`src/rtl/rom_player_if.sv`:
```
// Handshake/bus bundle for rom_player: read/playback controls in, output slot and status out.
interface rom_player_if #(
    parameter int WIDTH = 8,
    parameter int AW    = 4
);
    logic             rd_en;
    logic [AW-1:0]    rd_addr;
    logic             start;
    logic             loop;
    logic             stop;
    logic             out_ready;
    logic             out_valid;
    logic [WIDTH-1:0] out_data;
    logic [AW-1:0]    out_addr;
    logic             out_last;
    logic             busy;
    logic             done;

    modport master (
        output rd_en, rd_addr, start, loop, stop, out_ready,
        input  out_valid, out_data, out_addr, out_last, busy, done
    );

    modport slave (
        input  rd_en, rd_addr, start, loop, stop, out_ready,
        output out_valid, out_data, out_addr, out_last, busy, done
    );
endinterface

```
`src/rtl/rom_player.sv`:
```
// Computed ROM (entry i = i ^ MASK) with random reads and sequential/looping playback
// into a single-entry valid/ready output slot.
module rom_player #(
    parameter int               WIDTH = 8,
    parameter int               DEPTH = 16,
    parameter int               AW    = 4,
    parameter logic [WIDTH-1:0] MASK  = '0
) (
    input logic        CLK,
    input logic        RESET,
    rom_player_if.slave bus
);
    typedef enum logic {IDLE, PLAY} state_e;

    state_e           state_q;
    logic [AW-1:0]    ptr_q;
    logic             loop_q;
    logic             out_valid_q;
    logic [WIDTH-1:0] out_data_q;
    logic [AW-1:0]    out_addr_q;
    logic             out_last_q;
    logic             done_q;

    logic free;
    logic ptr_at_end;

    // Addresses past the end read as zero; the mask only applies to real entries.
    function automatic logic [WIDTH-1:0] rom_word(input logic [AW-1:0] a);
        if (int'(a) >= DEPTH) return '0;
        return WIDTH'(32'(a)) ^ MASK;
    endfunction

    assign free       = !out_valid_q || bus.out_ready;
    assign ptr_at_end = (ptr_q == AW'(DEPTH - 1));

    always_ff @(posedge CLK) begin
        if (RESET) begin
            state_q     <= IDLE;
            ptr_q       <= '0;
            loop_q      <= 1'b0;
            out_valid_q <= 1'b0;
            out_data_q  <= '0;
            out_addr_q  <= '0;
            out_last_q  <= 1'b0;
            done_q      <= 1'b0;
        end else begin
            done_q <= out_valid_q && bus.out_ready && out_last_q;
            // A load below overrides this drain of a free slot.
            if (free) out_valid_q <= 1'b0;
            case (state_q)
                IDLE: begin
                    if (bus.start) begin
                        state_q <= PLAY;
                        ptr_q   <= '0;
                        loop_q  <= bus.loop;
                    end else if (bus.rd_en && free) begin
                        out_valid_q <= 1'b1;
                        out_data_q  <= rom_word(bus.rd_addr);
                        out_addr_q  <= bus.rd_addr;
                        out_last_q  <= 1'b0;
                    end
                end
                PLAY: begin
                    if (bus.stop) begin
                        state_q <= IDLE;
                    end else if (free) begin
                        out_valid_q <= 1'b1;
                        out_data_q  <= rom_word(ptr_q);
                        out_addr_q  <= ptr_q;
                        if (ptr_at_end) begin
                            ptr_q      <= '0;
                            out_last_q <= !loop_q;
                            if (!loop_q) state_q <= IDLE;
                        end else begin
                            ptr_q      <= ptr_q + AW'(1);
                            out_last_q <= 1'b0;
                        end
                    end
                end
                default: state_q <= IDLE;
            endcase
        end
    end

    assign bus.out_valid = out_valid_q;
    assign bus.out_data  = out_data_q;
    assign bus.out_addr  = out_addr_q;
    assign bus.out_last  = out_last_q;
    assign bus.busy      = (state_q == PLAY);
    assign bus.done      = done_q;
endmodule

```
`src/flat_wrapper.sv`:
```
// flat-port wrapper written by rule: the top's interface ports become plain ports
module rom_player_flat 
#(
    parameter int               WIDTH = 8,
    parameter int               DEPTH = 16,
    parameter int               AW    = 4,
    parameter logic [WIDTH-1:0] MASK  = '0
)
  (CLK, RESET, bus_rd_en, bus_rd_addr, bus_start, bus_loop, bus_stop, bus_out_ready, bus_out_valid, bus_out_data, bus_out_addr, bus_out_last, bus_busy, bus_done);
  rom_player_if #(.WIDTH(WIDTH), .AW(AW)) bus_i ();
  input logic CLK;
  input logic RESET;
  input wire logic [$bits(bus_i.rd_en)-1:0] bus_rd_en;
  input wire logic [$bits(bus_i.rd_addr)-1:0] bus_rd_addr;
  input wire logic [$bits(bus_i.start)-1:0] bus_start;
  input wire logic [$bits(bus_i.loop)-1:0] bus_loop;
  input wire logic [$bits(bus_i.stop)-1:0] bus_stop;
  input wire logic [$bits(bus_i.out_ready)-1:0] bus_out_ready;
  output wire logic [$bits(bus_i.out_valid)-1:0] bus_out_valid;
  output wire logic [$bits(bus_i.out_data)-1:0] bus_out_data;
  output wire logic [$bits(bus_i.out_addr)-1:0] bus_out_addr;
  output wire logic [$bits(bus_i.out_last)-1:0] bus_out_last;
  output wire logic [$bits(bus_i.busy)-1:0] bus_busy;
  output wire logic [$bits(bus_i.done)-1:0] bus_done;
  assign bus_i.rd_en = bus_rd_en;
  assign bus_i.rd_addr = bus_rd_addr;
  assign bus_i.start = bus_start;
  assign bus_i.loop = bus_loop;
  assign bus_i.stop = bus_stop;
  assign bus_i.out_ready = bus_out_ready;
  assign bus_out_valid = bus_i.out_valid;
  assign bus_out_data = bus_i.out_data;
  assign bus_out_addr = bus_i.out_addr;
  assign bus_out_last = bus_i.out_last;
  assign bus_busy = bus_i.busy;
  assign bus_done = bus_i.done;
  rom_player #(.WIDTH(WIDTH), .DEPTH(DEPTH), .AW(AW), .MASK(MASK)) u_core (.CLK(CLK), .RESET(RESET), .bus(bus_i));
endmodule
```
`config.mk`:
```
export PLATFORM = asap7
export DESIGN_NAME = rom_player_flat
export DESIGN_NICKNAME = d
export VERILOG_FILES = /design/src/rtl/rom_player_if.sv /design/src/rtl/rom_player.sv /design/src/flat_wrapper.sv
export SDC_FILE = /design/constraint.sdc
export NUM_CORES = 1
export LEC_CHECK = 0
export BUFFER_PORTS_ARGS = -buffer_cell BUFx2_ASAP7_75t_R
export CORE_MARGIN = 1
export CORE_UTILIZATION = 50
export CORNER = BC
export DETAILED_ROUTE_END_ITERATION = 8
export PLACE_DENSITY = 0.82
export SLEW_MARGIN = 20
export SYNTH_ARGS = -nofsm -noshare
export SYNTH_HDL_FRONTEND = slang
export SYNTH_SLANG_ARGS = --single-unit
export TNS_END_PERCENT = 20
```
`constraint.sdc`:
```
# times in ps, capacitances in fF
create_clock -name CLK -period 190 [get_ports CLK]
set_input_delay 28.5 -clock CLK [delete_from_list [all_inputs] [get_ports CLK]]
set_output_delay 28.5 -clock CLK [all_outputs]
set_load 0.5 [all_outputs]
```
`asap7_excerpts/config.mk`:
```
# Excerpt of asap7/config.mk
# The design's config.mk overrides what is set with ?=.
export DONT_USE_CELLS          = *x1p*_ASAP7* *xp*_ASAP7*
export DONT_USE_CELLS          += SDF* ICG*
export MIN_ROUTING_LAYER       ?= M2
export MIN_CLK_ROUTING_LAYER   ?= M4
export MAX_ROUTING_LAYER       ?= M7
```
`asap7_excerpts/tech.lef`:
```
# Excerpt of asap7/lef/asap7_tech_1x_201209.lef
LAYER M2
  TYPE ROUTING ;
  DIRECTION HORIZONTAL ;
  WIDTH 0.018 ;
  PITCH 0.045 0.036 ;
END M2
LAYER M3
  TYPE ROUTING ;
  DIRECTION VERTICAL ;
  PITCH 0.036 ;
  WIDTH 0.018 ;
END M3
LAYER M4
  TYPE ROUTING ;
  DIRECTION HORIZONTAL ;
  PITCH 0.048 ;
  WIDTH 0.024 ;
END M4
LAYER M5
  TYPE ROUTING ;
  DIRECTION VERTICAL ;
  PITCH 0.048 ;
  WIDTH 0.024 ;
END M5
LAYER M6
  TYPE ROUTING ;
  DIRECTION HORIZONTAL ;
  PITCH 0.064 ;
  WIDTH 0.032 ;
END M6
LAYER M7
  TYPE ROUTING ;
  DIRECTION VERTICAL ;
  PITCH 0.064 ;
  WIDTH 0.032 ;
  TYPE ROUTING ;
  DIRECTION VERTICAL ;
END M7
# Excerpt of asap7/lef/asap7sc7p5t_28_R_1x_220121a.lef
SITE asap7sc7p5t
  CLASS CORE ;
  SIZE 0.054 BY 0.270 ;
END asap7sc7p5t
```
`asap7_excerpts/setRC.tcl`:
```
# Excerpt of asap7/setRC.tcl
# kohm/um and fF/um, for estimates until the routed wires are extracted.
set_layer_rc -layer M2 -resistance 4.62311E-02 -capacitance 1.84542E-01
set_layer_rc -layer M3 -resistance 3.63251E-02 -capacitance 1.53955E-01
set_layer_rc -layer M4 -resistance 2.03083E-02 -capacitance 1.89434E-01
set_layer_rc -layer M5 -resistance 1.93005E-02 -capacitance 1.71593E-01
set_layer_rc -layer M6 -resistance 1.18619E-02 -capacitance 1.76146E-01
set_layer_rc -layer M7 -resistance 1.25311E-02 -capacitance 1.47030E-01
set_wire_rc -signal -resistance 3.23151E-02 -capacitance 1.73323E-01
set_wire_rc -clock -resistance 5.13971E-02 -capacitance 1.44549E-01
```
`asap7_excerpts/cells.lib`:
```
/* Parts of the Liberty data used for synthesis and timing (excerpt, values as in the source). It
   holds, for a selection of cell families, the type with the most total area after synthesis (run
   1). Some cells of the worst setup path after synthesis (run 1) are included. Delay tables are
   given for some arcs of that path, cut to the rows and columns near its slews and loads. Further
   tables are examples, with their first few index points only. All files have the units and
   conditions of the first. Other cells, attributes and tables are omitted. */
/* asap7/lib/NLDM/asap7sc7p5t_INVBUF_RVT_FF_nldm_220122.lib.gz */
library (asap7sc7p5t_INVBUF_RVT_FF_nldm_211120) {
  delay_model : table_lookup;
  capacitive_load_unit (1,ff);
  leakage_power_unit : "1pW";
  time_unit : "1ps";
  voltage_unit : "1V";
  nom_temperature : 0;
  nom_voltage : 0.77;
  operating_conditions (PVT_0P77V_0C) {
    process : 1;
    temperature : 0;
    voltage : 0.77;
  }
  power_lut_template (power_template_7x7_x1) {
    variable_1 : input_transition_time;
    variable_2 : total_output_net_capacitance;
  }
  cell (BUFx2_ASAP7_75t_R) {
    area : 0.0729;
    leakage_power () {
      value : 86.9786;
    }
    pin (Y) {
      direction : output;
      function : "A";
      internal_power () {
        related_pin : "A";
        rise_power (power_template_7x7_x1) {
          index_1 ("5, 10, 20");
          index_2 ("1.44, 2.88, 5.76");
          values ( \
            "0.225307, 0.235589, 0.246502", \
            "0.218563, 0.227516, 0.237905", \
            "0.212837, 0.219092, 0.224657" \
          );
        }
      }
    }
    pin (A) {
      direction : input;
      capacitance : 0.577042;
    }
  }
}
/* asap7/lib/NLDM/asap7sc7p5t_SIMPLE_RVT_FF_nldm_211120.lib.gz */
library (asap7sc7p5t_SIMPLE_RVT_FF_nldm_250407) {
  lu_table_template (delay_template_7x7) {
    variable_1 : input_net_transition;
    variable_2 : total_output_net_capacitance;
  }
  cell (AND3x1_ASAP7_75t_R) {
    area : 0.08748;
    pin (Y) {
      direction : output;
      function : "(A * B * C)";
      timing () {
        related_pin : "C";
        timing_sense : positive_unate;
        timing_type : combinational;
        cell_rise (delay_template_7x7) {
          index_1 ("5, 10, 20");
          index_2 ("0.72, 1.44");
          values ( \
            "17.1344, 19.7394", \
            "17.804, 20.4043", \
            "19.0026, 21.6116" \
          );
        }
      }
    }
    pin (A) {
      direction : input;
      capacitance : 0.653322;
    }
    pin (B) {
      direction : input;
      capacitance : 0.612447;
    }
    pin (C) {
      direction : input;
      capacitance : 0.645417;
    }
  }
  cell (NOR2x1_ASAP7_75t_R) {
    area : 0.08748;
    cell_leakage_power : 45.8729;
    leakage_power () {
      value : 45.8729;
    }
    pin (Y) {
      direction : output;
      function : "(!A * !B)";
    }
    pin (A) {
      direction : input;
      capacitance : 1.08944;
    }
    pin (B) {
      direction : input;
      capacitance : 1.10419;
    }
  }
  cell (NOR2x2_ASAP7_75t_R) {
    area : 0.1458;
    pin (Y) {
      direction : output;
      function : "(!A * !B)";
      timing () {
        related_pin : "A";
        timing_sense : negative_unate;
        timing_type : combinational;
        cell_fall (delay_template_7x7) {
          index_1 ("10, 20, 40, 80");
          index_2 ("2.88, 5.76, 11.52");
          values ( \
            "10.2645, 13.7471, 20.5541", \
            "13.02, 16.8879, 23.7455", \
            "16.8085, 21.8272, 29.9906", \
            "21.8517, 28.4557, 39.1611" \
          );
        }
      }
    }
    pin (A) {
      direction : input;
      capacitance : 2.10831;
    }
    pin (B) {
      direction : input;
      capacitance : 2.22658;
    }
  }
  cell (OR3x1_ASAP7_75t_R) {
    area : 0.08748;
    pin (Y) {
      direction : output;
      function : "(A) + (B) + (C)";
      timing () {
        related_pin : "B";
        timing_sense : positive_unate;
        timing_type : combinational;
        cell_fall (delay_template_7x7) {
          index_1 ("20, 40, 80");
          index_2 ("1.44, 2.88, 5.76");
          values ( \
            "25.0305, 29.2927, 36.6892", \
            "28.6273, 33.0291, 40.5594", \
            "34.216, 38.7115, 46.3394" \
          );
        }
      }
    }
    pin (A) {
      direction : input;
      capacitance : 0.653695;
    }
    pin (B) {
      direction : input;
      capacitance : 0.613187;
    }
    pin (C) {
      direction : input;
      capacitance : 0.646268;
    }
  }
  cell (XOR2x2_ASAP7_75t_R) {
    area : 0.16038;
    pin (Y) {
      direction : output;
      function : "(A * !B) + (!A * B)";
      timing () {
        related_pin : "B";
        timing_sense : non_unate;
        timing_type : combinational;
        cell_rise (delay_template_7x7) {
          index_1 ("5, 10, 20, 40");
          index_2 ("1.44, 2.88");
          values ( \
            "23.7563, 26.3745", \
            "25.3921, 28.0178", \
            "28.3523, 30.9757", \
            "32.7811, 35.3928" \
          );
        }
      }
    }
    pin (A) {
      direction : input;
      capacitance : 0.995826;
    }
    pin (B) {
      direction : input;
      capacitance : 1.08174;
    }
  }
}
/* asap7/lib/NLDM/asap7sc7p5t_SEQ_RVT_FF_nldm_220123.lib */
library (asap7sc7p5t_SEQ_RVT_FF_nldm_220123) {
  lu_table_template (delay_template_7x7) {
    variable_1 : input_net_transition;
    variable_2 : total_output_net_capacitance;
  }
  power_lut_template (passive_power_template_7x1) {
    variable_1 : input_transition_time;
  }
  cell (DFFHQNx1_ASAP7_75t_R) {
    area : 0.2916;
    leakage_power () {
      value : 150.698;
    }
    pin (QN) {
      direction : output;
      function : "IQN";
      timing () {
        related_pin : "CLK";
        timing_sense : non_unate;
        timing_type : rising_edge;
        cell_rise (delay_template_7x7) {
          index_1 ("5, 10, 20");
          index_2 ("2.88, 5.76, 11.52");
          values ( \
            "42.5329, 51.6495, 67.6078", \
            "44.0722, 53.2093, 69.1807", \
            "46.6707, 55.7888, 71.7458" \
          );
        }
      }
    }
    pin (CLK) {
      direction : input;
      capacitance : 0.52201;
      internal_power () {
        when : "(!D * !QN)";
        fall_power (passive_power_template_7x1) {
          index_1 ("5, 10, 20");
          values ( \
            "0.729938, 0.724046, 0.718802" \
          );
        }
      }
    }
    pin (D) {
      direction : input;
      capacitance : 0.62135;
    }
    ff (IQN,IQNN) {
      clocked_on : "CLK";
      next_state : "!D";
    }
  }
}
```
### The excerpt's cells in the synthesized netlist (run 1)

Instances and area
* DFFHQNx1: count 13, area 3.791 um^2
* BUFx2: count 10, area 0.729 um^2
* NOR2x1: count 8, area 0.700 um^2
* OR3x1: count 6, area 0.525 um^2
* AND3x1: count 2, area 0.175 um^2
* XOR2x2: count 1, area 0.160 um^2
* NOR2x2: count 1, area 0.146 um^2
* other types (17): count 48, area 4.068 um^2
* all cells: count 89, area 10.293 um^2

### Cell delays on the worst setup path before layout (run 1)

OpenSTA, ideal clock, no wires.

* path type: register -> register
* launch clock arrival: 0.0 ps

Arc by arc
* DFFHQNx1: timing arc CLK to QN, transitions rise to rise, input slew 0.0 ps, load 3.89 fF, cell delay 44.2 ps, arrival at the output 44.2 ps
* NOR2x2: timing arc A to Y, transitions rise to fall, input slew 31.5 ps, load 6.54 fF, cell delay 20.8 ps, arrival at the output 64.9 ps
* OR3x1: timing arc B to Y, transitions fall to fall, input slew 25.3 ps, load 2.77 fF, cell delay 29.9 ps, arrival at the output 94.9 ps
* XOR2x2: timing arc B to Y, transitions fall to rise, input slew 19.0 ps, load 0.65 fF, cell delay 26.6 ps, arrival at the output 121.5 ps
* AND3x1: timing arc C to Y, transitions rise to rise, input slew 6.8 ps, load 0.62 fF, cell delay 17.0 ps, arrival at the output 138.5 ps

* arrival: 138.5 ps
* required time: 174.7 ps
* setup slack: 36.2 ps

==> Implementation_results.wiki, run 1 <==
{| class="wikitable"
! Metric !! Value
|-
| Endpoint type of the worst setup path || flip-flop
|-
| Worst Reg-to-Reg Cells || 4
|-
| Wire length reported by the detailed router || 177 µm
|-
| Total count of hold-check failures in the final report || 0
|-
| Slew @ Worst Pin || 46.78 ps
|-
| Number of cell rows || 16
|-
| Die Y || 6.537 µm
|-
| Initial core utilization || 53.16%
|-
| Worst path arrival time || 181 ps
|-
| Syn Area/Cell || 0.1157 µm²
|-
| Setup repair after global routing missed its margin || no
|-
| Distinct cell type count after synthesis || 24
|-
| Reported leakage power || 7.193 nW
|-
| Maximum number of pins on one net before global-route repair || 11
|-
| Slowest stage cell, crit path || DFFHQNx1_ASAP7_75t_R
|-
| Overall die width || 6.537 µm
|-
| CP cell instances || NOR2x2, OR3x1, XOR2x2, AND3x1
|-
| Max clock buf depth || 2
|-
| Most common library cell in the layout ignoring fill and taps || BUFx2_ASAP7_75t_R
|-
| Total grt overflow || 0
|-
| Die Outline Area || 42.73 µm²
|-
| Post-synthesis cell count || 89
|-
| R2R setup slack || 32 ps
|-
| Final core utilization || 64.38%
|-
| Commonest cells after routing, fill and taps aside || 26 x BUFx2_ASAP7_75t_R, 14 x INVx1_ASAP7_75t_R, 13 x DFFHQNx1_ASAP7_75t_R
|-
| Count of input and output buffers || 22
|-
| First-pass GRT wire length || 310 µm
|-
| Area growth, synth to finish || 21.11%
|-
| Core region area || 19.36 µm²
|-
| Nets || 120
|-
| Reg2reg start || u_core.bus.out_valid
|-
| Fraction of the yosys area taken by sequential cells || 36.83%
|-
| Worst hold endpoint || u_core.bus.out_valid
|-
| Clock tree root buffer cell || BUFx2_ASAP7_75t_R
|-
| Tmin final || 158.1 ps
|-
| Synthesis Warnings || 1
|-
| Type of element launching the critical path || flip-flop
|-
| Category of the critical setup timing path || flip-flop to flip-flop
|-
| Routed length per instance || 1.264 µm
|-
| First-iteration detailed-routing DRC count || 15
|-
| Placer Congestion || 0.4779
|-
| Clock input transition at the sequential cells of the worst setup and hold paths || 18 ps
|-
| Total Power Consumption || 0.0002209 W
|-
| Number of vias in the routed layout || 770
|-
| Final setup skew || 2.312 ps
|-
| Peak ir drop on the vdd network || 7.350 mV
|-
| Final setup violating endpoints || 0
|-
| CTS Buf Count || 3
|-
| Clock sink total || 13
|-
| Max Slew Vio Count || 0
|-
| Via density per instance || 5.500
|-
| Largest fanout on the critical path || 9
|-
| Count of cells resized by post-cts repair || 0
|-
| Overall Global Routing Usage || 5.664%
|-
| TritonRoute pass-1 iters || 3
|-
| Htree depth || 1
|-
| CP Data Required Time || 213 ps
|-
| Worst max-slew margin expressed relative to the limit || 85.38%
|-
| Share of cells above drive strength 1 || 41.67%
|-
| Largest stage delay on the critical path || 50 ps
|-
| Fmax achieved || 6324 MHz
|-
| Bufs and invs on worst path || 0
|-
| I/O pin total || 27
|-
| Cell family with most CP delay || simple AND/OR/NAND/NOR gates
|-
| Antenna Diode Count || 0
|-
| Remaining design rule violation count || 0
|-
| Flops & latches, synth || 13
|-
| Type of the worst min-delay path || primary input to flip-flop
|-
| Number of nets still failing antenna checks after routing || 0
|-
| Netlist area before placement || 10.29 µm²
|-
| Hold Crit Start || RESET
|-
| Summed negative setup slack over all endpoints || 0 ps
|-
| Clock latency at the later pin of the worst-skew pair || 31 ps
|-
| Tcrit/Tclk final || 83.22%
|-
| Number of buffers added to fix hold violations after cts || 0
|-
| Result of the run || finished, final reports clean
|-
| Crit Reg-Reg Endpoint || u_core.ptr_q[1]
|-
| Maximum Capacitance Violations || 0
|-
| Areal power density over the cells || 17,720 nW/µm²
|-
| Placed wire-length estimate || 145.9 µm
|-
| Worst hold stages || 2
|-
| Via count of the first global-routing pass || 787
|-
| Clock tree from TritonCTS || built
|-
| Post-CTS setup buffers || 0
|}
[sequential cells by signal (all words and copies together) (netlist names)]
signal	cells
u_core.bus.busy	1
u_core.bus.done	1
u_core.bus.out_data	4
u_core.bus.out_last	1
u_core.bus.out_valid	1
u_core.loop_q	1
u_core.ptr_q	4
[through the flow]
stage               hold slack (ps)  area (µm²)  setup slack (ps)  std cells
finish                        8.253       12.47             31.88        140
global route                  7.247       12.47             27.85        140
CTS                           8.135       12.47             32.76        140
detailed placement            42.23       12.17             30.52        136
global placement              41.10       12.17             33.28        136
floorplan                     37.23       10.42             36.18         92
[layout make-up]
cell class                 instances  area, µm²
clock buffer                       4     0.2916
fill                             109      6.896
tie                                4     0.1750
tap                               32     0.9331
timing repair buffer              23      1.691
multi-input combinational         49      4.913
sequential                        13      3.791
inverter                          15     0.6707
[cell usage after synthesis]
library cell / count / share of area [%]
OR2x2_ASAP7_75t_R: 1 / 0.85
OA33x2_ASAP7_75t_R: 1 / 1.4
AND5x1_ASAP7_75t_R: 1 / 1.1
TIELOx1_ASAP7_75t_R: 1 / 0.42
BUFx2_ASAP7_75t_R: 10 / 7.1
OA211x2_ASAP7_75t_R: 5 / 5.7
NOR2x1_ASAP7_75t_R: 8 / 6.8
AOI21x1_ASAP7_75t_R: 3 / 3.4
OAI21x1_ASAP7_75t_R: 1 / 1.1
AND2x2_ASAP7_75t_R: 2 / 1.7
BUFx6f_ASAP7_75t_R: 1 / 1.4
NAND2x1_ASAP7_75t_R: 5 / 4.2
OR2x4_ASAP7_75t_R: 1 / 1.1
AO21x1_ASAP7_75t_R: 4 / 3.4
INVx2_ASAP7_75t_R: 1 / 0.57
DFFHQNx1_ASAP7_75t_R: 13 / 37
NOR2x2_ASAP7_75t_R: 1 / 1.4
OR5x1_ASAP7_75t_R: 1 / 1.1
OA21x2_ASAP7_75t_R: 5 / 5.0
OR3x1_ASAP7_75t_R: 6 / 5.1
OR4x1_ASAP7_75t_R: 1 / 0.99
INVx1_ASAP7_75t_R: 14 / 5.9
AND3x1_ASAP7_75t_R: 2 / 1.7
XOR2x2_ASAP7_75t_R: 1 / 1.6
[how the worst max path moves through the flow]
stage,from,to,slack (ps),depth (start not counted)
after detailed placement,u_core.bus.out_valid,u_core.ptr_q[1],31,4
after CTS,u_core.bus.out_valid,u_core.ptr_q[1],33,4
after global routing,u_core.bus.out_valid,u_core.ptr_q[1],28,4
after floorplan,u_core.bus.out_valid,u_core.ptr_q[1],36,4
final,u_core.bus.out_valid,u_core.ptr_q[1],32,4
after global placement,u_core.bus.out_valid,u_core.ptr_q[1],33,4
[routing by layer]
layer  part of all wire [%]  global-route usage, %  vias up  routed length (µm)
M1                        -                      -      316                   -
M2                       37                  11.05      395                  66
M3                       46                  10.78       46                  82
M4                      9.6                  2.700       13                  17
M5                      5.6                  3.279        0                  10
M6                        0                      0        0                   0
M7                        0                      0        -                   0
[where the power goes]
group / switching, W / total (W) / internal [W]
Sequential: 0.00000341 / 0.000114 / 0.000110
Combinational: 0.0000214 / 0.0000449 / 0.0000235
Clock: 0.0000345 / 0.0000625 / 0.0000280
[kinds of logic after synthesis]
logic type	after synthesis	synth area share, %
compound gates	19	19.97
xor+xnor	1	1.558
other cells	1	0.4249
simple gates	29	26.20
flops	13	36.83
buf+inv	26	15.01
[worst reg2reg max path: stages, from the launching register on]
cell,delay (ps)
DFFHQNx1_ASAP7_75t_R,50
NOR2x2_ASAP7_75t_R,23
OR3x1_ASAP7_75t_R,32
XOR2x2_ASAP7_75t_R,28
AND3x1_ASAP7_75t_R,17
(Power assumes the default switching activity.)
==> inputs of run 2 (changes only) <==
==> constraint.sdc (replaced) <==
# times in ps, capacitances in fF
create_clock -name CLK -period 165 [get_ports CLK]
set_input_delay 24.75 -clock CLK [delete_from_list [all_inputs] [get_ports CLK]]
set_output_delay 24.75 -clock CLK [all_outputs]
set_load 0.5 [all_outputs]
==> run 2 against run 1 <==
  * First-iteration DRC count shrank 6.7%
  * Cell count grew 0.71%
  * Cell area grew 0.70%
  * Sequential share of layout area shrank 0.21 points
  * Hold slack lost 2.9 ps
  * Clock-buffer cell count is the same
  * Die area is the same
  * Register-to-register slack lost 16 ps
  * Setup slack lost 16 ps
  * Global-route usage is essentially flat
  * Critical path type unchanged
  * Critical endpoint unchanged
==> Implementation_results.wiki, run 2 (same netlist as run 1, synthesis figures left out) <==
{| class="wikitable"
! Metric !! Value
|-
| Overall die width || 6.537 µm (unchanged)
|-
| Core region area || 19.36 µm² (unchanged)
|-
| Commonest cells after routing, fill and taps aside || 26 x BUFx2_ASAP7_75t_R, 14 x INVx1_ASAP7_75t_R, 13 x DFFHQNx1_ASAP7_75t_R (unchanged)
|-
| Type of element launching the critical path || flip-flop (unchanged)
|-
| Fmax achieved || 6695 MHz (was 6324 MHz)
|-
| TritonRoute pass-1 iters || 2 (was 3)
|-
| Maximum Capacitance Violations || 0 (unchanged)
|-
| Placer Congestion || 0.4875 (was 0.4779)
|-
| Htree depth || 1 (unchanged)
|-
| Maximum number of pins on one net before global-route repair || 11 (unchanged)
|-
| Number of cell rows || 16 (unchanged)
|-
| I/O pin total || 27 (unchanged)
|-
| Reported leakage power || 7.281 nW (was 7.193 nW)
|-
| Clock tree root buffer cell || BUFx2_ASAP7_75t_R (unchanged)
|-
| Total grt overflow || 0 (unchanged)
|-
| Placed wire-length estimate || 144.1 µm (was 145.9 µm)
|-
| Amount of wire on M3 after detailed routing || 76 µm (was 82 µm)
|-
| Die Outline Area || 42.73 µm² (unchanged)
|-
| Endpoint type of the worst setup path || flip-flop (unchanged)
|-
| CTS Buf Count || 3 (unchanged)
|-
| Areal power density over the cells || 20,260 nW/µm² (was 17,720 nW/µm²)
|-
| Worst hold stages || 2 (unchanged)
|-
| Worst Reg-to-Reg Cells || 4 (unchanged)
|-
| Number of vias in the routed layout || 776 (was 770)
|-
| Post-CTS setup buffers || 0 (unchanged)
|-
| Overall Global Routing Usage || 5.684% (was 5.664%)
|-
| Setup repair after global routing missed its margin || no (unchanged)
|-
| CP Data Required Time || 188 ps (was 213 ps)
|-
| Die Y || 6.537 µm (unchanged)
|-
| Number of nets still failing antenna checks after routing || 0 (unchanged)
|-
| Result of the run || finished, final reports clean (unchanged)
|-
| Worst path arrival time || 173 ps (was 181 ps)
|-
| Share of cells above drive strength 1 || 42.20% (was 41.67%)
|-
| Largest fanout on the critical path || 6 (was 9)
|-
| Final setup skew || 1.754 ps (was 2.312 ps)
|-
| Remaining design rule violation count || 0 (unchanged)
|-
| Antenna Diode Count || 0 (unchanged)
|-
| Clock sink total || 13 (unchanged)
|-
| Final setup violating endpoints || 0 (unchanged)
|-
| Worst hold slack after final layout || 5.401 ps (was 8.253 ps)
|-
| Total count of hold-check failures in the final report || 0 (unchanged)
|-
| Wire length reported by the detailed router || 177 µm (unchanged)
|-
| Category of the critical setup timing path || flip-flop to flip-flop (unchanged)
|-
| Max Slew Vio Count || 0 (unchanged)
|-
| Most common library cell in the layout ignoring fill and taps || BUFx2_ASAP7_75t_R (unchanged)
|-
| Routed length per instance || 1.255 µm (was 1.264 µm)
|-
| Tcrit/Tclk final || 90.52% (was 83.22%)
|-
| Tmin final || 149.4 ps (was 158.1 ps)
|-
| Summed negative setup slack over all endpoints || 0 ps (unchanged)
|-
| Max clock buf depth || 2 (unchanged)
|-
| Initial core utilization || 53.16% (unchanged)
|-
| Length of routed wiring on M2 || 69 µm (was 66 µm)
|-
| Count of cells resized by post-cts repair || 0 (unchanged)
|-
| Nets || 121 (was 120)
|-
| Clock latency at the later pin of the worst-skew pair || 31 ps (about the same)
|-
| Worst max-slew margin expressed relative to the limit || 85.64% (was 85.38%)
|-
| Total Power Consumption || 0.0002544 W (was 0.0002209 W)
|-
| Count of input and output buffers || 22 (unchanged)
|-
| Peak ir drop on the vdd network || 5.825 mV (was 7.350 mV)
|-
| Area growth, synth to finish || 21.96% (was 21.11%)
|-
| Number of buffers added to fix hold violations after cts || 0 (unchanged)
|-
| First-iteration detailed-routing DRC count || 14 (was 15)
|-
| Via count of the first global-routing pass || 740 (was 787)
|-
| Via density per instance || 5.504 (was 5.500)
|-
| First-pass GRT wire length || 299 µm (was 310 µm)
|-
| Type of the worst min-delay path || primary input to flip-flop (unchanged)
|-
| Clock input transition at the sequential cells of the worst setup and hold paths || 17 ps (was 18 ps)
|-
| Slew @ Worst Pin || 45.96 ps (was 46.78 ps)
|-
| M4 wire length || 20 µm (was 17 µm)
|-
| Clock tree from TritonCTS || built (unchanged)
|}
## run 2: cell types whose count changed in the layout (fill, tap and decap cells not counted)
cell               previous run  this run
BUFx3_ASAP7_75t_R             1         2
## run 2: area by class of cell
type / instances / area [µm²]
inverter: 15 / 0.6707
fill: 128 / 6.809
tap: 32 / 0.9331
tie: 4 / 0.1750
multi-input combinational: 49 / 4.913
timing repair buffer: 24 / 1.779
sequential: 13 / 3.791
clock buffer: 4 / 0.2916
## run 2: report_power, final
part	internal, W	switching, W
combinational	0.0000275	0.0000249
clock	0.0000322	0.0000390
sequential	0.000127	0.00000397
total	0.000187	0.0000678
## run 2: per-stage QoR
step	cell area, µm²	cells	setup WS (ps)	util (%)
after global placement	12.26	137	15.48	63.33
after global routing	12.55	141	13.95	64.83
final	12.55	141	15.64	64.83
after detailed placement	12.26	137	13.34	63.33
after CTS	12.55	141	16.62	64.83
after floorplan	10.42	92	11.18	-
## run 2: critical path, cell delays in order, from the launching register on
cell and delay, ps:
DFFHQNx1_ASAP7_75t_R 40, OR2x4_ASAP7_75t_R 28, OR3x1_ASAP7_75t_R 28, XOR2x2_ASAP7_75t_R 27, AND3x1_ASAP7_75t_R 17
## run 2: worst paths after layout
| kind | from | end | slack, ps |
|---|---|---|---|
| worst max-delay path | u_core.bus.busy | u_core.ptr_q[1] | 16 |
| worst max register to register | u_core.bus.busy | u_core.ptr_q[1] | 16 |
| worst min-delay path | RESET | u_core.ptr_q[0] | 5 |
| worst min register to register | u_core.bus.out_last | u_core.bus.done | 44 |
## run 2: routing by layer
metal	part of all wire [%]	GRT usage [%]	vias to the layer above
M7	0	0	-
M6	0	0	0
M5	6.2	3.176	2
M4	11	3.100	16
M3	43	9.804	50
M2	39	12.06	390
M1	-	-	318
==> inputs of run 3 (changes only) <==
--- a/config.mk
+++ b/config.mk
@@ -9,6 +9,7 @@
 export CORE_MARGIN = 1
 export CORE_UTILIZATION = 50
 export CORNER = BC
+export CTS_BUF_LIST = BUFx16f_ASAP7_75t_R
 export DETAILED_ROUTE_END_ITERATION = 8
 export PLACE_DENSITY = 0.82
 export SLEW_MARGIN = 20
==> run 3 against run 2 <==
  * Non-clock buffer count is the same
  * Register-to-register slack is essentially flat
  * Hold slack gained 5.8 ps
  * Cell count is the same
  * Combinational power is essentially flat
  * Critical path depth grew 1
  * Sequential share of layout area shrank 1.6 points
  * Global-route usage is essentially flat
  * Clock-buffer cell count shrank 1
  * Utilization grew 3.7 points
  * Critical path type unchanged
==> Implementation_results.wiki, run 3 (same netlist as run 1, synthesis figures left out) <==
{| class="wikitable"
! Metric !! Value
|-
| Amount of wire on M3 after detailed routing || 78 µm (was 76 µm)
|-
| Switch Pwr || 0.00008212 W (was 0.00006780 W)
|-
| Maximum Capacitance Violations || 0 (unchanged)
|-
| Share of cells above drive strength 1 || 41.28% (was 42.20%)
|-
| Max Slew Vio Count || 0 (unchanged)
|-
| Nets || 121 (unchanged)
|-
| M4 wire length || 18 µm (was 20 µm)
|-
| Fill count || 127 (was 128)
|-
| Type of element launching the critical path || flip-flop (unchanged)
|-
| Core region area || 19.36 µm² (unchanged)
|-
| Overall die width || 6.537 µm (unchanged)
|-
| Number of vias in the routed layout || 771 (was 776)
|-
| Final cell count without fillers || 141 (unchanged)
|-
| CP Data Required Time || 187 ps (was 188 ps)
|-
| Tcrit/Tclk final || 90.96% (was 90.52%)
|-
| Worst max-slew margin expressed relative to the limit || 85.36% (was 85.64%)
|-
| First-iteration detailed-routing DRC count || 15 (was 14)
|-
| Largest fanout on the critical path || 10 (was 6)
|-
| Maximum number of pins on one net before global-route repair || 11 (unchanged)
|-
| Reported leakage power || 8.102 nW (was 7.281 nW)
|-
| Storage cell area || 3.791 µm² (unchanged)
|-
| Routed length per instance || 1.291 µm (was 1.255 µm)
|-
| Relative contribution of the clock network to total power || 54.3% (was 28.0%)
|-
| Overall Global Routing Usage || 5.701% (was 5.684%)
|-
| Post-CTS setup buffers || 0 (unchanged)
|-
| Die Outline Area || 42.73 µm² (unchanged)
|-
| Clock tree from TritonCTS || built (unchanged)
|-
| Reg2reg start || u_core.bus.busy (unchanged)
|-
| Fmax achieved || 6663 MHz (was 6695 MHz)
|-
| Summed negative setup slack over all endpoints || 0 ps (unchanged)
|-
| Number of cell rows || 16 (unchanged)
|-
| Most common library cell in the layout ignoring fill and taps || BUFx2_ASAP7_75t_R (unchanged)
|-
| Final core utilization || 68.52% (was 64.83%)
|-
| Cell Area, Placed || 12.26 µm² (unchanged)
|-
| Total count of hold-check failures in the final report || 0 (unchanged)
|-
| Setup repair after global routing missed its margin || no (unchanged)
|-
| Clock tree root buffer cell || BUFx16f_ASAP7_75t_R (was BUFx2_ASAP7_75t_R)
|-
| Slew @ Worst Pin || 46.86 ps (was 45.96 ps)
|-
| Die Y || 6.537 µm (unchanged)
|-
| First-pass GRT wire length || 300 µm (was 299 µm)
|-
| Final setup violating endpoints || 0 (unchanged)
|-
| Areal power density over the cells || 30,550 nW/µm² (was 20,260 nW/µm²)
|-
| Length of routed wiring on M2 || 73 µm (was 69 µm)
|-
| Number of nets still failing antenna checks after routing || 0 (unchanged)
|-
| Placed wire-length estimate || 144.1 µm (unchanged)
|-
| CP cell instances || BUFx3, NAND2x1, OA21x2, OR3x1, OA211x2 (was OR2x4, OR3x1, XOR2x2, AND3x1)
|-
| Antenna Diode Count || 0 (unchanged)
|-
| Placer Congestion || 0.4875 (unchanged)
|-
| Switching fraction of total power || 20.26% (was 26.65%)
|-
| Commonest cells after routing, fill and taps aside || 22 x BUFx2_ASAP7_75t_R, 15 x INVx1_ASAP7_75t_R, 13 x DFFHQNx1_ASAP7_75t_R (was 26 x BUFx2_ASAP7_75t_R, 14 x INVx1_ASAP7_75t_R, 13 x DFFHQNx1_ASAP7_75t_R)
|-
| Cell-internal power || 0.0003232 W (was 0.0001866 W)
|-
| Clock latency at the later pin of the worst-skew pair || 27 ps (was 31 ps)
|-
| Tmin final || 150.1 ps (was 149.4 ps)
|-
| Hold Crit Start || RESET (unchanged)
|-
| Endpoint type of the worst setup path || flip-flop (unchanged)
|-
| Total grt overflow || 0 (unchanged)
|-
| Number of buffers added to fix hold violations after cts || 0 (unchanged)
|-
| Htree depth || 1 (unchanged)
|-
| Wire length reported by the detailed router || 182 µm (was 177 µm)
|-
| Largest stage delay on the critical path || 38 ps (was 40 ps)
|-
| CTS Buf Count || 3 (unchanged)
|-
| Count of cells resized by post-cts repair || 0 (unchanged)
|-
| Via count of the first global-routing pass || 731 (was 740)
|-
| Launch point of the critical path || u_core.bus.busy (unchanged)
|-
| Worst path arrival time || 172 ps (was 173 ps)
|-
| TritonRoute pass-1 iters || 2 (unchanged)
|-
| Peak ir drop on the vdd network || 10.90 mV (was 5.825 mV)
|-
| Type of the worst min-delay path || primary input to flip-flop (unchanged)
|-
| Count of input and output buffers || 22 (unchanged)
|-
| Multi-input gate area in the final layout || 4.913 µm² (unchanged)
|-
| Max clock buf depth || 2 (unchanged)
|-
| Area growth, synth to finish || 28.90% (was 21.96%)
|-
| Initial core utilization || 53.16% (unchanged)
|-
| I/O pin total || 27 (unchanged)
|-
| Result of the run || finished, final reports clean (unchanged)
|-
| Remaining design rule violation count || 0 (unchanged)
|-
| Category of the critical setup timing path || flip-flop to flip-flop (unchanged)
|-
| Total instance count after detailed placement || 137 (unchanged)
|-
| Final setup skew || 0.9858 ps (was 1.754 ps)
|-
| Comb power frac || 13.0% (was 20.6%)
|-
| Reg power frac || 32.8% (was 51.4%)
|-
| Clock input transition at the sequential cells of the worst setup and hold paths || 7 ps (was 17 ps)
|-
| Slowest stage cell, crit path || DFFHQNx1_ASAP7_75t_R (unchanged)
|-
| Final Cell Area || 13.27 µm² (was 12.55 µm²)
|-
| Via density per instance || 5.468 (was 5.504)
|-
| Clock sink total || 13 (unchanged)
|}
-- run 3: cell count changes in the layout (fill, tap and decap cells not counted) --
cell                 change
BUFx2_ASAP7_75t_R        -4
BUFx16f_ASAP7_75t_R      +3
INVx1_ASAP7_75t_R        +1
-- run 3: stage by stage --
step | hold WS [ps] | worst slack (ps) | power (W)
floorplan | 33.48 | 11.18 | 0.0001753
global placement | 40.00 | 15.48 | 0.0001871
detailed placement | 40.17 | 13.34 | 0.0001876
CTS | 11.24 | 16.22 | 0.0004068
global route | 11.19 | 13.01 | 0.0004140
finish | 11.24 | 14.92 | 0.0004053
-- run 3: final timing paths --
path                                               end  slack (ps)  cells past startpoint
worst min register to register         u_core.bus.done          44                      2
worst max-delay path            u_core.bus.out_data[0]          15                      5
worst min-delay path                   u_core.ptr_q[0]          11                      2
worst max register to register  u_core.bus.out_data[0]          15                      5
-- run 3: cell type report --
type	count	share of cell area [%]
Timing Repair Buffer	24	13.41
Clock buffer	3	7.253
Tie cell	4	1.319
Sequential cell	13	28.57
Multi-Input combinational cell	49	37.03
Clock inverter	1	0.3297
Inverter	15	5.055
Tap cell	32	7.033
-- run 3: worst max-delay path: cells and delay by family (launching register included) --
family	cells	cell delay, ps
flops	1	38
compound gates	2	50
simple gates	2	30
buf+inv	1	23
-- run 3: layer usage --
layer	global-route usage (%)	vias to the layer above	part of all wire, %
M6	0	0	0
M4	2.600	16	9.9
M1	-	318	-
M5	3.176	0	6.0
M3	9.804	49	43
M7	0	-	0
M2	12.60	388	40
-- run 3: power groups by stage --
stage / clock network (W) / logic (W) / registers (W)
after global placement: 0 / 0.0000522 / 0.000135
after detailed placement: 0 / 0.0000525 / 0.000135
after global routing: 0.000225 / 0.0000558 / 0.000133
after floorplan: 0 / 0.0000406 / 0.000135
final: 0.000220 / 0.0000525 / 0.000133
after CTS: 0.000221 / 0.0000528 / 0.000133
